[config.mk]
export PLATFORM = ihp-sg13g2
export DESIGN_NAME = hazard_control_unit
export DESIGN_NICKNAME = d
export VERILOG_FILES = /design/src/rtl/hazard_control_unit.sv
export SDC_FILE = /design/constraint.sdc
export NUM_CORES = 1
export LEC_CHECK = 0
export ABC_AREA = 0
export BUFFER_PORTS_ARGS = -buffer_cell sg13g2_buf_2
export CAP_MARGIN = 20
export CORE_MARGIN = 20
export CORE_UTILIZATION = 50
export DETAILED_ROUTE_END_ITERATION = 8
export GPL_TIMING_DRIVEN = 0
export PLACE_DENSITY = 0.75
export RECOVER_POWER = 50
export SETUP_SLACK_MARGIN = 0.05
export SLEW_MARGIN = 25
export SYNTH_ARGS = -nofsm -noshare
export SYNTH_HDL_FRONTEND = slang
export SYNTH_SLANG_ARGS = --single-unit
[constraint.sdc]
create_clock -name CLK -period 1.6 [get_ports CLK]
set_input_delay 0.08 -clock CLK [delete_from_list [all_inputs] [get_ports CLK]]
set_output_delay 0.08 -clock CLK [all_outputs]
set_load 0.05 [all_outputs]
[src/rtl/hazard_control_unit.sv]
// hazard_control_unit
//   Pipeline hazard controller for a five-stage in-order core. It resolves
//   load-use, taken-branch and data-memory-wait hazards and steers the
//   stall and flush controls of the pipeline registers. A small FSM watches
//   data-memory waits. When a wait runs MEM_TIMEOUT cycles without an ack,
//   the FSM enters a terminal FAULT state that only reset can clear.
//
// Ports
//   CLK, RST_N            clock, asynchronous active-low reset
//   rs1_D, rs2_D          source registers of the instruction in Decode
//   rd_E, memRead_E       destination register / load flag in Execute
//   branchTaken_E         taken branch or jump resolved in Execute
//   mem_req_M, mem_ack_M  outstanding data access / completion in Memory
//   stall_F..stall_M      hold PC, IF-ID, ID-EX, EX-MEM registers
//   flush_D, flush_E      bubble IF-ID, ID-EX registers
//   state                 RUN=00, MEM_WAIT=01, FAULT=10
//   mem_fault             sticky memory-timeout flag
//   stall_cycles          saturating count of cycles with stall_F=1
//   flush_count           saturating count of cycles with any flush
module hazard_control_unit #(
  parameter int unsigned MEM_TIMEOUT = 255
) (
  input  logic        CLK,
  input  logic        RST_N,
  input  logic [4:0]  rs1_D,
  input  logic [4:0]  rs2_D,
  input  logic [4:0]  rd_E,
  input  logic        memRead_E,
  input  logic        branchTaken_E,
  input  logic        mem_req_M,
  input  logic        mem_ack_M,
  output logic        stall_F,
  output logic        stall_D,
  output logic        stall_E,
  output logic        stall_M,
  output logic        flush_D,
  output logic        flush_E,
  output logic [1:0]  state,
  output logic        mem_fault,
  output logic [15:0] stall_cycles,
  output logic [15:0] flush_count
);

  typedef enum logic [1:0] {
    RUN      = 2'b00,
    MEM_WAIT = 2'b01,
    FAULT    = 2'b10
  } state_t;

  localparam logic [16:0] TIMEOUT_W = 17'(MEM_TIMEOUT);

  state_t      state_reg;
  logic [15:0] wait_cnt_reg;
  logic        mem_fault_reg;
  logic [15:0] stall_cycles_reg;
  logic [15:0] flush_count_reg;

  logic mem_wait;
  logic load_use;

  assign mem_wait = mem_req_M && !mem_ack_M;
  // x0 is hard-wired to zero, so a load targeting it never creates a dependency.
  assign load_use = memRead_E && (rd_E != 5'd0) && ((rd_E == rs1_D) || (rd_E == rs2_D));

  // Hazard steering, highest priority first: fault, memory wait, branch, load-use.
  always_comb begin
    stall_F = 1'b0;
    stall_D = 1'b0;
    stall_E = 1'b0;
    stall_M = 1'b0;
    flush_D = 1'b0;
    flush_E = 1'b0;
    if ((state_reg == FAULT) || mem_wait) begin
      stall_F = 1'b1;
      stall_D = 1'b1;
      stall_E = 1'b1;
      stall_M = 1'b1;
    end else if (branchTaken_E) begin
      // The redirect kills both younger instructions, so a load-use stall is moot.
      flush_D = 1'b1;
      flush_E = 1'b1;
    end else if (load_use) begin
      // Hold Fetch/Decode and insert a bubble into Execute for one cycle.
      stall_F = 1'b1;
      stall_D = 1'b1;
      flush_E = 1'b1;
    end
  end

  // Memory-wait FSM with wait counter and sticky fault flag.
  always_ff @(posedge CLK or negedge RST_N) begin
    if (!RST_N) begin
      state_reg     <= RUN;
      wait_cnt_reg  <= 16'd0;
      mem_fault_reg <= 1'b0;
    end else begin
      case (state_reg)
        RUN: begin
          if (mem_wait) begin
            state_reg    <= MEM_WAIT;
            wait_cnt_reg <= 16'd1;
          end
        end
        MEM_WAIT: begin
          // A dropped request is treated the same as a completed one.
          if (!mem_req_M || mem_ack_M) begin
            state_reg    <= RUN;
            wait_cnt_reg <= 16'd0;
          end else begin
            // Fault on the edge where the count of wait cycles reaches the limit.
            if (({1'b0, wait_cnt_reg} + 17'd1) >= TIMEOUT_W) begin
              state_reg     <= FAULT;
              mem_fault_reg <= 1'b1;
            end
            if (wait_cnt_reg != 16'hFFFF) begin
              wait_cnt_reg <= wait_cnt_reg + 16'd1;
            end
          end
        end
        FAULT: begin
          state_reg <= FAULT;
        end
        default: begin
          state_reg    <= RUN;
          wait_cnt_reg <= 16'd0;
        end
      endcase
    end
  end

  // Saturating performance counters.
  always_ff @(posedge CLK or negedge RST_N) begin
    if (!RST_N) begin
      stall_cycles_reg <= 16'd0;
      flush_count_reg  <= 16'd0;
    end else begin
      if (stall_F && (stall_cycles_reg != 16'hFFFF)) begin
        stall_cycles_reg <= stall_cycles_reg + 16'd1;
      end
      if ((flush_D || flush_E) && (flush_count_reg != 16'hFFFF)) begin
        flush_count_reg <= flush_count_reg + 16'd1;
      end
    end
  end

  assign state        = state_reg;
  assign mem_fault    = mem_fault_reg;
  assign stall_cycles = stall_cycles_reg;
  assign flush_count  = flush_count_reg;

endmodule

* Word-level counts from Yosys, hierarchy flattened *
Cells that the tools add are included.

operators by class
  $add $sub $neg = 4
  magnitude comparators = 1
  equal/unequal tests = 10
  mux-type cells = 16
  bitwise logic cells = 2
  reduce and logical (&&, ||, !) cells = 16

operators by type and width
  cell                     number
  $add A16 B1 Y16 const B  3
  $mux W16                 3
  $ne A16 B16 Y1 const B   3
  $pmux W16 S3             1
  $add A16 B1 Y17 const B  1
  $ge A17 B8 Y1 const B    1
  $eq A5 B5 Y1             2
  $mux W1                  8
  $mux W2                  3
  $ne A3 B3 Y1 const B     2
  $pmux W2 S3              1
  $reduce_and A3 Y1        2
  $logic_and A1 B1 Y1      5
  $reduce_bool A5 Y1       1
  $logic_or A1 B1 Y1       4
  $eq A2 B1 Y1 const B     1
  $eq A2 B2 Y1 const B     1
  $logic_not A1 Y1         2
  $logic_not A2 Y1         1
  $ne A2 B2 Y1 const B     1
  $not A1 Y1               2
  $reduce_and A2 Y1        1

storage, ports and cells
  register bits = 51
  output and inout bits = 41
  word-level logic and storage cells = 54

* Depth between registers and ports, before layout *
Gate-level depths: netlist of the first run.

  word-level depth = 8
  depth in mapped cells = 8
  depth with buffers taken out = 7

* Worst setup path before layout of the first run *
No wires, ideal clock.

  path kind = register to register
  start point = register state_reg[0] (netlist: state[0])
  end point = register flush_count_reg[10] (netlist: flush_count[10])
  library setup time = 0.130 ns
  arrival = 1.333 ns
  required time = 1.470 ns
  slack = 0.137 ns
  stages on the path, launching flop included = 9
  path buffers = 1
  period minus slack after synthesis = 1.463 ns
  cell sequence = dfrbpq_1 > nand2b_1 > and2_1 > inv_2 > a221oi_1 > nand2b_1 > buf_4 > nor3_1 > xor2_1

on the way
  word-level cells in the longest chain between the ends = 5
  elaborated cells between the ends (all ways) = 6

ends and longest elaborated chain
  element                 line  RTL
  start, declared         52    state_t state_reg;
  start signal, assigned  93    state_reg <= RUN;
  start signal, assigned  100   state_reg <= MEM_WAIT;
  start signal, assigned  107   state_reg <= RUN;
  $eq A2 B2 Y1 *          73    if ((state_reg == FAULT) || mem_wait) begin
  $logic_or A1 B1 Y1 *    73
  $mux W1                 73
  $logic_or A1 B1 Y1 *    140   if ((flush_D || flush_E) && (flush_count_reg != 16'hFFFF)) begin
  $logic_and A1 B1 Y1 *   140
  end signal, assigned    141   flush_count_reg <= flush_count_reg + 16'd1;
  end, declared           56    logic [15:0] flush_count_reg;

Mark *: on every way between the ends. The rest lies on a longest branch, timed or not.
A chain may end at the register's enable or synchronous reset.

* Final worst setup path of the first run *
  start point = register flush_count_reg[0] (netlist: flush_count[0])
  end point = register flush_count_reg[14] (netlist: flush_count[14])

on the way
  word-level cells in the longest chain between the ends = 2
  elaborated cells between the ends (all ways) = 3

ends and longest elaborated chain
  element
  branches (longest 2 deep; another with $add A16 B1 Y16)

Parallel ways; which one is timed is not known.

==> out/metrics.csv, run 1 <==
stage,metric,value,unit
final_layout,drive_gt1_frac,0.165,
sta,rsz0062_at_grt,no,
sta,drv_fanout,0,
floorplan,start_util,0.521,
sta,max_slew_margin,0.842,
clock_network,clk_latency,230,ps
outcome,run_status,"finished, final reports clean",
worst_setup_path,cp_max_fo,6,
global_route,antenna_found_initial,0,
floorplan,core,0.00925,mm²
synth,synthesis.instances,279,
final_layout,final_area,0.00562,mm²
synth,synth_commonest_cells,"51 x dfrbpq_1, 25 x xor2_1, 21 x nor2_1",
synth,synth_most_common_cell,dfrbpq_1,
sta,finalSetupTns,0,ps
global_route,grt_pass1_wl,14300,µm
clock_network,clk_pin_slew,50,ps
final_layout,fill_cells,498,
power_and_ir_drop,powerDensity,624,mW/mm²
synth,yosysTopAreaCell,dfrbpq_1,
final_layout,nets,388,
place,place_area,0.00546,mm²
sta,fmax,0.685,GHz
place,io_buffer_count,61,
power_and_ir_drop,pwr-share-clk,0.141,
floorplan,die_h,138,µm
routing,route.detailed.wl_per_inst,24.6,µm
synth,synth_area_leaders,"dfrbpq_1 52%, xor2_1 7.5%, xnor2_1 4.2%, a21oi_1 3.4%, nand3_1 3.2%",
global_route,grt_pass1_vias,2271,
worst_setup_path,cp.arrival,1580,ps
run,drv_cap,0,
clock_network,cts_sinks,51,
place,post-place-ws,21.2,ps
power_and_ir_drop,power.switching,1.03,mW
place,gp_congestion,0.520,
worst_setup_path,worstPathRequired,1720,ps
synth,syn_nets,300,
routing,routed_via_density,6.13,
routing,drcViolationCount,0,
synth,synth_top_area_frac,0.518,
power_and_ir_drop,power_leakage,252,nW
sta,timing.final.ws_setup,141,ps
global_route,grt-ovfl-total,0,
worst_hold_path,worstHoldPathType,input pin to flip-flop,
floorplan,tapCellCount,0,
global_route,grt_max_degree,9,
floorplan,die_x,138,µm
sta,finalCriticalPeriod,1460,ps
power_and_ir_drop,switching_share,0.294,
power_and_ir_drop,intPower,2.48,mW
clock_network,htreeDepth,3,
worst_setup_path,end_kind,flip-flop,
synth,synth-seq-cells,51,
floorplan,fp-row-count,25,
synth,yosysWarnings,1,
sta,fin_crit_sh,0.912,
routing,finalWirelength,9080,µm
sta,setup_viol,0,
power_and_ir_drop,p_seq_frac,0.613,
floorplan,ioPinCount,62,
worst_setup_path,cp-start-kind,flip-flop,
power_and_ir_drop,vdd_drop_max,7.80,mV
floorplan,dieArea,0.0191,mm²
routing,first_pass_iters,4,
routing,vias,2269,
place,dp_hpwl,6990,µm
sta,clock_skew,4.42,ps
routing,dr.first_iter.drc_count,121,
clock_network,clockBufferDepth,2,
synth,synth_area_per_cell,17.3,µm²
clock_network,root_buffer,buf_4,
sta,worst_pin_slew,397,ps
sta,finalHoldViolCount,0,
power_and_ir_drop,power_frac_comb,0.246,
final_layout,diodes,0,
sta,maxSlewViolCount,0,
final_layout,area_growth,16.5,%
synth,syn_area,0.00482,mm²
worst_setup_path,crit_type,flip-flop to flip-flop,
synth,yosysUniqueCellTypes,31,
global_route,grt.total_usage,0.0653,
power_and_ir_drop,fin_total_pwr,3.51,mW
clock_network,cts_tree,built,
synth,seq_area_frac_synth,0.518,
clock_network,cts_made_buffers,9,
routing,final_antenna_net_count,0,
synth,ys.flop_type,dfrbpq_1,
==> area by class of cell <==
cell class | instances | area [µm²] | area share
buffer | 5 | 59.9 | 0.0107
clock buffer | 9 | 131 | 0.0233
clock inverter | 5 | 27.2 | 0.00484
inverter | 20 | 111 | 0.0197
multi-input combinational | 203 | 2150 | 0.383
sequential | 51 | 2500 | 0.445
timing repair buffer | 77 | 637 | 0.113
==> metal layers <==
layer   up-vias  routed length, µm  global-route usage
Metal1     1183                  -                   -
Metal3       62               3840              0.0997
Metal2     1024               4970               0.170
Metal4        0                268                   0
Metal5        -                  0                   0
==> power groups by stage <==
stage / clock network, mW / logic, mW / registers, mW
2_1_floorplan: 0 / 0.257 / 2.50
3_3_place_gp: 0 / 0.866 / 2.17
3_5_place_dp: 0 / 0.885 / 2.18
4_1_cts: 0.511 / 0.893 / 2.15
5_1_grt: 0.553 / 0.915 / 2.18
6_report: 0.493 / 0.863 / 2.15
==> through the flow <==
stage               cells   util  hold slack, ps
floorplan             279      -             177
global placement      340  0.581             274
detailed placement    352  0.590             276
CTS                   368  0.609             157
global route          370  0.607             162
finish                370  0.607             171
==> timing repair <==
action | in CTS | in global routing
setup buffers | 2 | 2
gates resized for setup | 0 | 3
pin swaps | 1 | 0
endpoints found under the setup margin | 13 | 10
hold buffers | 0 | 0
==> worst max-delay path: stages, from the launching register on <==
cell      delay [ps]
dfrbpq_1         240
and4_1           230
nand4_1          380
nor4_2           250
nand4_1          160
nor2b_1          100
==> final timing paths <==
check | slack, ps | startpoint | cells after the start | endpoint
min | 170 | mem_req_M | 4 | state[0]
min reg2reg | 290 | mem_fault | 1 | mem_fault
max reg2reg | 140 | flush_count[0] | 5 | flush_count[14]
max | 140 | flush_count[0] | 5 | flush_count[14]
max in group asynchronous | 910 | RST_N | 4 | flush_count[10]
min in group asynchronous | 200 | RST_N | 2 | stall_cycles[15]
==> placed cells by master (no fill, tap or decap), types with 8 or more instances in the layout <==
cell	netlist	layout
nor3_1	17	17
xnor2_1	14	14
nand2b_1	14	14
buf_2	0	43
xor2_1	25	25
buf_1	3	37
buf_4	1	10
nand4_1	8	8
dfrbpq_1	51	50
nor2_1	21	21
a21oi_1	18	18
nand3_1	17	17
inv_1	19	24
nand2_1	16	16
o21ai_1	11	11
==> logic make-up (layout without fill, tap and decap cells) <==
logic type                count (synthesis)  count (layout)  synth area share
and+or+nand+nor                         121             121             0.235
DFF                                      51              51             0.518
AOI/OAI and AO/OA                        41              41            0.0862
xor gates and xnor gates                 39              39             0.117
buffers and inverters                    25             116            0.0354
muxes                                     2               2           0.00753
(Power assumes the default switching activity.)
==> inputs of run 2 (changes only) <==
--- a/config.mk
+++ b/config.mk
@@ -9,10 +9,10 @@
 export BUFFER_PORTS_ARGS = -buffer_cell sg13g2_buf_2
 export CAP_MARGIN = 20
 export CORE_MARGIN = 20
-export CORE_UTILIZATION = 50
+export CORE_UTILIZATION = 55
 export DETAILED_ROUTE_END_ITERATION = 8
 export GPL_TIMING_DRIVEN = 0
-export PLACE_DENSITY = 0.75
+export PLACE_DENSITY = 0.82
 export RECOVER_POWER = 50
 export SETUP_SLACK_MARGIN = 0.05
 export SLEW_MARGIN = 25
==> run 2 against run 1 <==
Compared with the run above: flip-flop and latch count stayed put; maximum frequency is 0.61% higher; critical path depth is 3 higher; critical path type unchanged; critical endpoint is now stall_cycles[12].
==> out/metrics.csv, run 2 (synthesized netlist as in run 1, its figures left out) <==
stage,metric,value,unit
place,dp_hpwl,7330,µm
global_route,antenna_found_initial,0,
routing,routed_via_density,6.16,
floorplan,tapCellCount,0,
sta,finalHoldViolCount,0,
worst_setup_path,critPathLaunch,stall_cycles[5],
worst_setup_path,crit_type,flip-flop to flip-flop,
sta,clock_skew,8.75,ps
final_layout,nets,390,
place,place_area,0.00547,mm²
final_layout,fin_cells,372,
run,drv_cap,0,
power_and_ir_drop,powerDensity,625,mW/mm²
sta,max_slew_margin,0.855,
worst_setup_path,worstPathRequired,1720,ps
floorplan,ioPinCount,62,
worst_setup_path,cp_max_fo,8,
final_layout,mostFrequentLayoutCells,"50 x dfrbpq_1, 42 x buf_2, 40 x buf_1",
worst_hold_path,worstHoldPathType,input pin to flip-flop,
final_layout,area_growth,17.0,%
sta,whs,142,ps
routing,first_pass_iters,4,
place,placed_cells,353,
floorplan,start_util,0.571,
outcome,run_status,"finished, final reports clean",
routing,drcViolationCount,0,
power_and_ir_drop,fin_total_pwr,3.52,mW
sta,maxSlewViolCount,0,
routing,wl_metal4,287,µm
global_route,grt_pass1_wl,14300,µm
global_route,grt.total_usage,0.0717,
sta,finalCriticalPeriod,1450,ps
sta,setup_viol,0,
global_route,grt_max_degree,9,
clock_network,clk_pin_slew,50,ps
sta,drv_fanout,0,
clock_network,clk_latency,240,ps
worst_hold_path,worst_hold_startpoint,mem_req_M,
clock_network,cts_tree,built,
sta,worst_pin_slew,365,ps
clock_network,cts_made_buffers,9,
final_layout,layout_commonest_cell,dfrbpq_1,
clock_network,cts_sinks,51,
routing,route.detailed.wl_per_inst,24.8,µm
clock_network,clockBufferDepth,2,
worst_setup_path,end_kind,flip-flop,
floorplan,fp-row-count,24,
worst_setup_path,cp-start-kind,flip-flop,
global_route,grt-ovfl-total,0,
floorplan,core,0.00845,mm²
global_route,grt_pass1_vias,2253,
sta,fin_crit_sh,0.907,
routing,wl_metal3,3630,µm
clock_network,root_buffer,buf_4,
floorplan,dieArea,0.0179,mm²
power_and_ir_drop,power_leakage,200,nW
sta,fmax,0.689,GHz
worst_setup_path,r2r-start,stall_cycles[5],
routing,vias,2290,
sta,rsz0062_at_grt,no,
final_layout,final_area,0.00564,mm²
routing,final_antenna_net_count,0,
sta,finalSetupTns,0,ps
power_and_ir_drop,vdd_drop_max,6.87,mV
clock_network,cts_hold_buf,0,
routing,metal2_length,5300,µm
final_layout,diodes,0,
place,gp_congestion,0.504,
worst_setup_path,cp.arrival,1570,ps
routing,dr.first_iter.drc_count,215,
clock_network,htreeDepth,3,
final_layout,drive_gt1_frac,0.167,
floorplan,die_h,134,µm
floorplan,die_x,134,µm
place,io_buffer_count,61,
routing,finalWirelength,9220,µm
-- run 2: worst max-delay path: stages, from the launching register on --
cell	delay, ps
dfrbpq_1	240
and4_2	220
nand4_1	250
nor3_2	120
or3_2	150
buf_8	80
buf_2	110
nor3_1	60
xor2_1	100
-- run 2: power by group --
part           internal, mW  total [mW]  switching [mW]
Combinational         0.266       0.873           0.607
Sequential             2.00        2.16           0.163
Clock                 0.217       0.489           0.272
Total                  2.48        3.52            1.04
-- run 2: stage by stage --
step,utilization,setup WS (ps)
global route,0.668,62.0
floorplan,-,137
detailed placement,0.647,-17.5
CTS,0.668,51.6
finish,0.668,150
global placement,0.636,201
-- run 2: area by class of cell --
type | count | area (µm²)
inverters | 20 | 111
plain buffers | 5 | 59.9
repair buffers | 79 | 650
clock buffers | 9 | 131
flip-flops and latches | 51 | 2500
multi-input cells | 203 | 2160
clock inverters | 5 | 27.2
fillers | 443 | 2810
-- run 2: final timing paths --
kind,end,slack (ps),cells past startpoint
setup / recovery,stall_cycles[12],150,8
hold / removal,state[0],140,4
setup reg to reg,stall_cycles[12],150,8
hold reg to reg,stall_cycles[7],290,1
max in group asynchronous,wait_cnt_reg[11],1060,3
min in group asynchronous,wait_cnt_reg[13],230,2
-- run 2: timing repair --
action / CTS / global route
pin swaps: 1 / 2
setup buffers: 2 / 3
endpoints found under the setup margin: 14 / 16
gates resized for setup: 0 / 5
-- run 2: layer usage --
metal / GRT usage / up-vias / share of wire
Metal1: - / 1187 / -
Metal2: 0.199 / 1034 / 0.58
Metal3: 0.101 / 69 / 0.39
Metal4: 0 / 0 / 0.031
Metal5: 0 / - / 0
==> inputs of run 3 (changes only) <==
--- a/config.mk
+++ b/config.mk
@@ -13,7 +13,6 @@
 export DETAILED_ROUTE_END_ITERATION = 8
 export GPL_TIMING_DRIVEN = 0
 export PLACE_DENSITY = 0.82
-export RECOVER_POWER = 50
 export SETUP_SLACK_MARGIN = 0.05
 export SLEW_MARGIN = 25
 export SYNTH_ARGS = -nofsm -noshare
==> run 3 against run 2 <==
Compared with the run above: clock power about the same; die area unchanged; critical path depth unchanged; final area up 0.68%; final cell count unchanged.
==> out/metrics.csv, run 3 (synthesized netlist as in run 1, its figures left out) <==
stage,metric,value,unit
routing,drcViolationCount,0,
worst_setup_path,max_stage_delay,250,ps
power_and_ir_drop,power_leakage,200,nW
worst_setup_path,crit_type,flip-flop to flip-flop,
sta,fin_crit_sh,0.906,
global_route,grt.total_usage,0.0717,
global_route,grt_pass1_wl,14300,µm
clock_network,cts_tree,built,
outcome,run_status,"finished, final reports clean",
worst_setup_path,cp_max_fo,8,
floorplan,start_util,0.571,
clock_network,cts_made_buffers,9,
routing,routed_via_density,6.18,
place,post-place-ws,-17.5,ps
clock_network,clk_latency,240,ps
floorplan,die_x,134,µm
sta,worst_pin_slew,370,ps
clock_network,cts_sinks,51,
worst_hold_path,worstHoldPathType,input pin to flip-flop,
routing,wl_metal4,298,µm
floorplan,dieArea,0.0179,mm²
global_route,antenna_found_initial,0,
run,drv_cap,0,
worst_setup_path,worstPathCellList,and4_2 -> nand4_1 -> nor3_2 -> or3_2 -> buf_8 -> buf_2 -> nor3_1 -> xor2_1,
worst_setup_path,worstPathRequired,1720,ps
sta,max_slew_margin,0.853,
routing,final_antenna_net_count,0,
final_layout,nets,390,
place,io_buffer_count,61,
global_route,grt_pass1_vias,2253,
power_and_ir_drop,vdd_drop_max,5.13,mV
worst_setup_path,path_buf_inv,2,
routing,wl_metal3,3650,µm
clock_network,cts_hold_buf,0,
global_route,grt-ovfl-total,0,
routing,first_pass_iters,4,
worst_setup_path,end_kind,flip-flop,
sta,finalCriticalPeriod,1450,ps
sta,finalHoldViolCount,0,
routing,dr.first_iter.drc_count,221,
final_layout,drive_gt1_frac,0.223,
sta,clock_skew,7.88,ps
floorplan,fp-row-count,24,
sta,rsz0062_at_grt,no,
floorplan,tapCellCount,0,
sta,fmax,0.690,GHz
clock_network,htreeDepth,3,
sta,timing.final.ws_setup,150,ps
worst_setup_path,cp.arrival,1570,ps
routing,vias,2298,
routing,route.detailed.wl_per_inst,24.8,µm
worst_setup_path,cp-start-kind,flip-flop,
place,place_area,0.00547,mm²
place,dp_hpwl,7330,µm
final_layout,mostFrequentLayoutCells,"63 x buf_2, 50 x dfrbpq_1, 25 x xor2_1",
clock_network,clockBufferDepth,2,
place,gp_congestion,0.504,
floorplan,die_h,134,µm
floorplan,ioPinCount,62,
routing,finalWirelength,9230,µm
sta,maxSlewViolCount,0,
final_layout,layout_commonest_cell,buf_2,
worst_setup_path,crit_family,simple AND/OR/NAND/NOR gates,
power_and_ir_drop,powerDensity,624,mW/mm²
final_layout,area_growth,17.8,%
routing,metal2_length,5280,µm
clock_network,clk_pin_slew,50,ps
sta,drv_fanout,0,
final_layout,final_area,0.00568,mm²
clock_network,root_buffer,buf_4,
worst_setup_path,critPathSlowestCell,nand4_1,
global_route,grt_max_degree,9,
final_layout,diodes,0,
floorplan,core,0.00845,mm²
sta,whs,143,ps
sta,setup_viol,0,
[run 3: cell types whose count changed in the layout (fill, tap and decap cells not counted)]
cell,previous run,this run
buf_1,40,19
buf_2,42,63
[run 3: through the flow]
step | cells | utilization | total power, mW | setup TNS, ps
after floorplan | 279 | - | 2.76 | 0
after global placement | 340 | 0.636 | 3.03 | 0
after detailed placement | 353 | 0.647 | 3.07 | -17.5
after CTS | 369 | 0.668 | 3.56 | 0
after global routing | 372 | 0.672 | 3.67 | 0
final | 372 | 0.672 | 3.54 | 0
[run 3: worst register-to-register path: stages, from the launching register on]
cell and delay [ps]:
dfrbpq_1 240, and4_2 220, nand4_1 250, nor3_2 120, or3_2 150, buf_8 80
buf_2 110, nor3_1 60, xor2_1 100
[run 3: final timing paths]
path                            startpoint          endpoint  slack [ps]  cells after the start
hold / removal                   mem_req_M          state[0]         140                      4
setup reg to reg           stall_cycles[5]  stall_cycles[12]         150                      8
hold reg to reg            stall_cycles[7]   stall_cycles[7]         290                      1
min in group asynchronous            RST_N  wait_cnt_reg[13]         220                      2
setup / recovery           stall_cycles[5]  stall_cycles[12]         150                      8
max in group asynchronous            RST_N  wait_cnt_reg[11]        1080                      3
[run 3: repair_timing]
| action | CTS | global route |
|---|---|---|
| endpoints found under the hold margin | 0 | 0 |
| setup buffers | 2 | 3 |
| setup endpoints to repair | 14 | 16 |
| resized for setup | 0 | 5 |
| pin swaps | 1 | 2 |
[run 3: layer usage]
layer,vias up,GRT usage,part of all wire
Metal4,0,0,0.032
Metal1,1187,-,-
Metal5,-,0,0
Metal3,65,0.101,0.40
Metal2,1046,0.199,0.57
[run 3: final cells by class]
type | instances | area (µm²)
multi-input combinational | 203 | 2160
clock inverter | 5 | 27.2
fill | 433 | 2770
sequential | 51 | 2500
inverter | 20 | 111
timing repair buffer | 79 | 688
buffer | 5 | 59.9
clock buffer | 9 | 131
[run 3: report_power, final]
group / switching, mW / internal [mW] / total (mW)
registers: 0.163 / 2.00 / 2.16
clock network: 0.274 / 0.217 / 0.490
logic: 0.608 / 0.285 / 0.893
total: 1.04 / 2.50 / 3.54
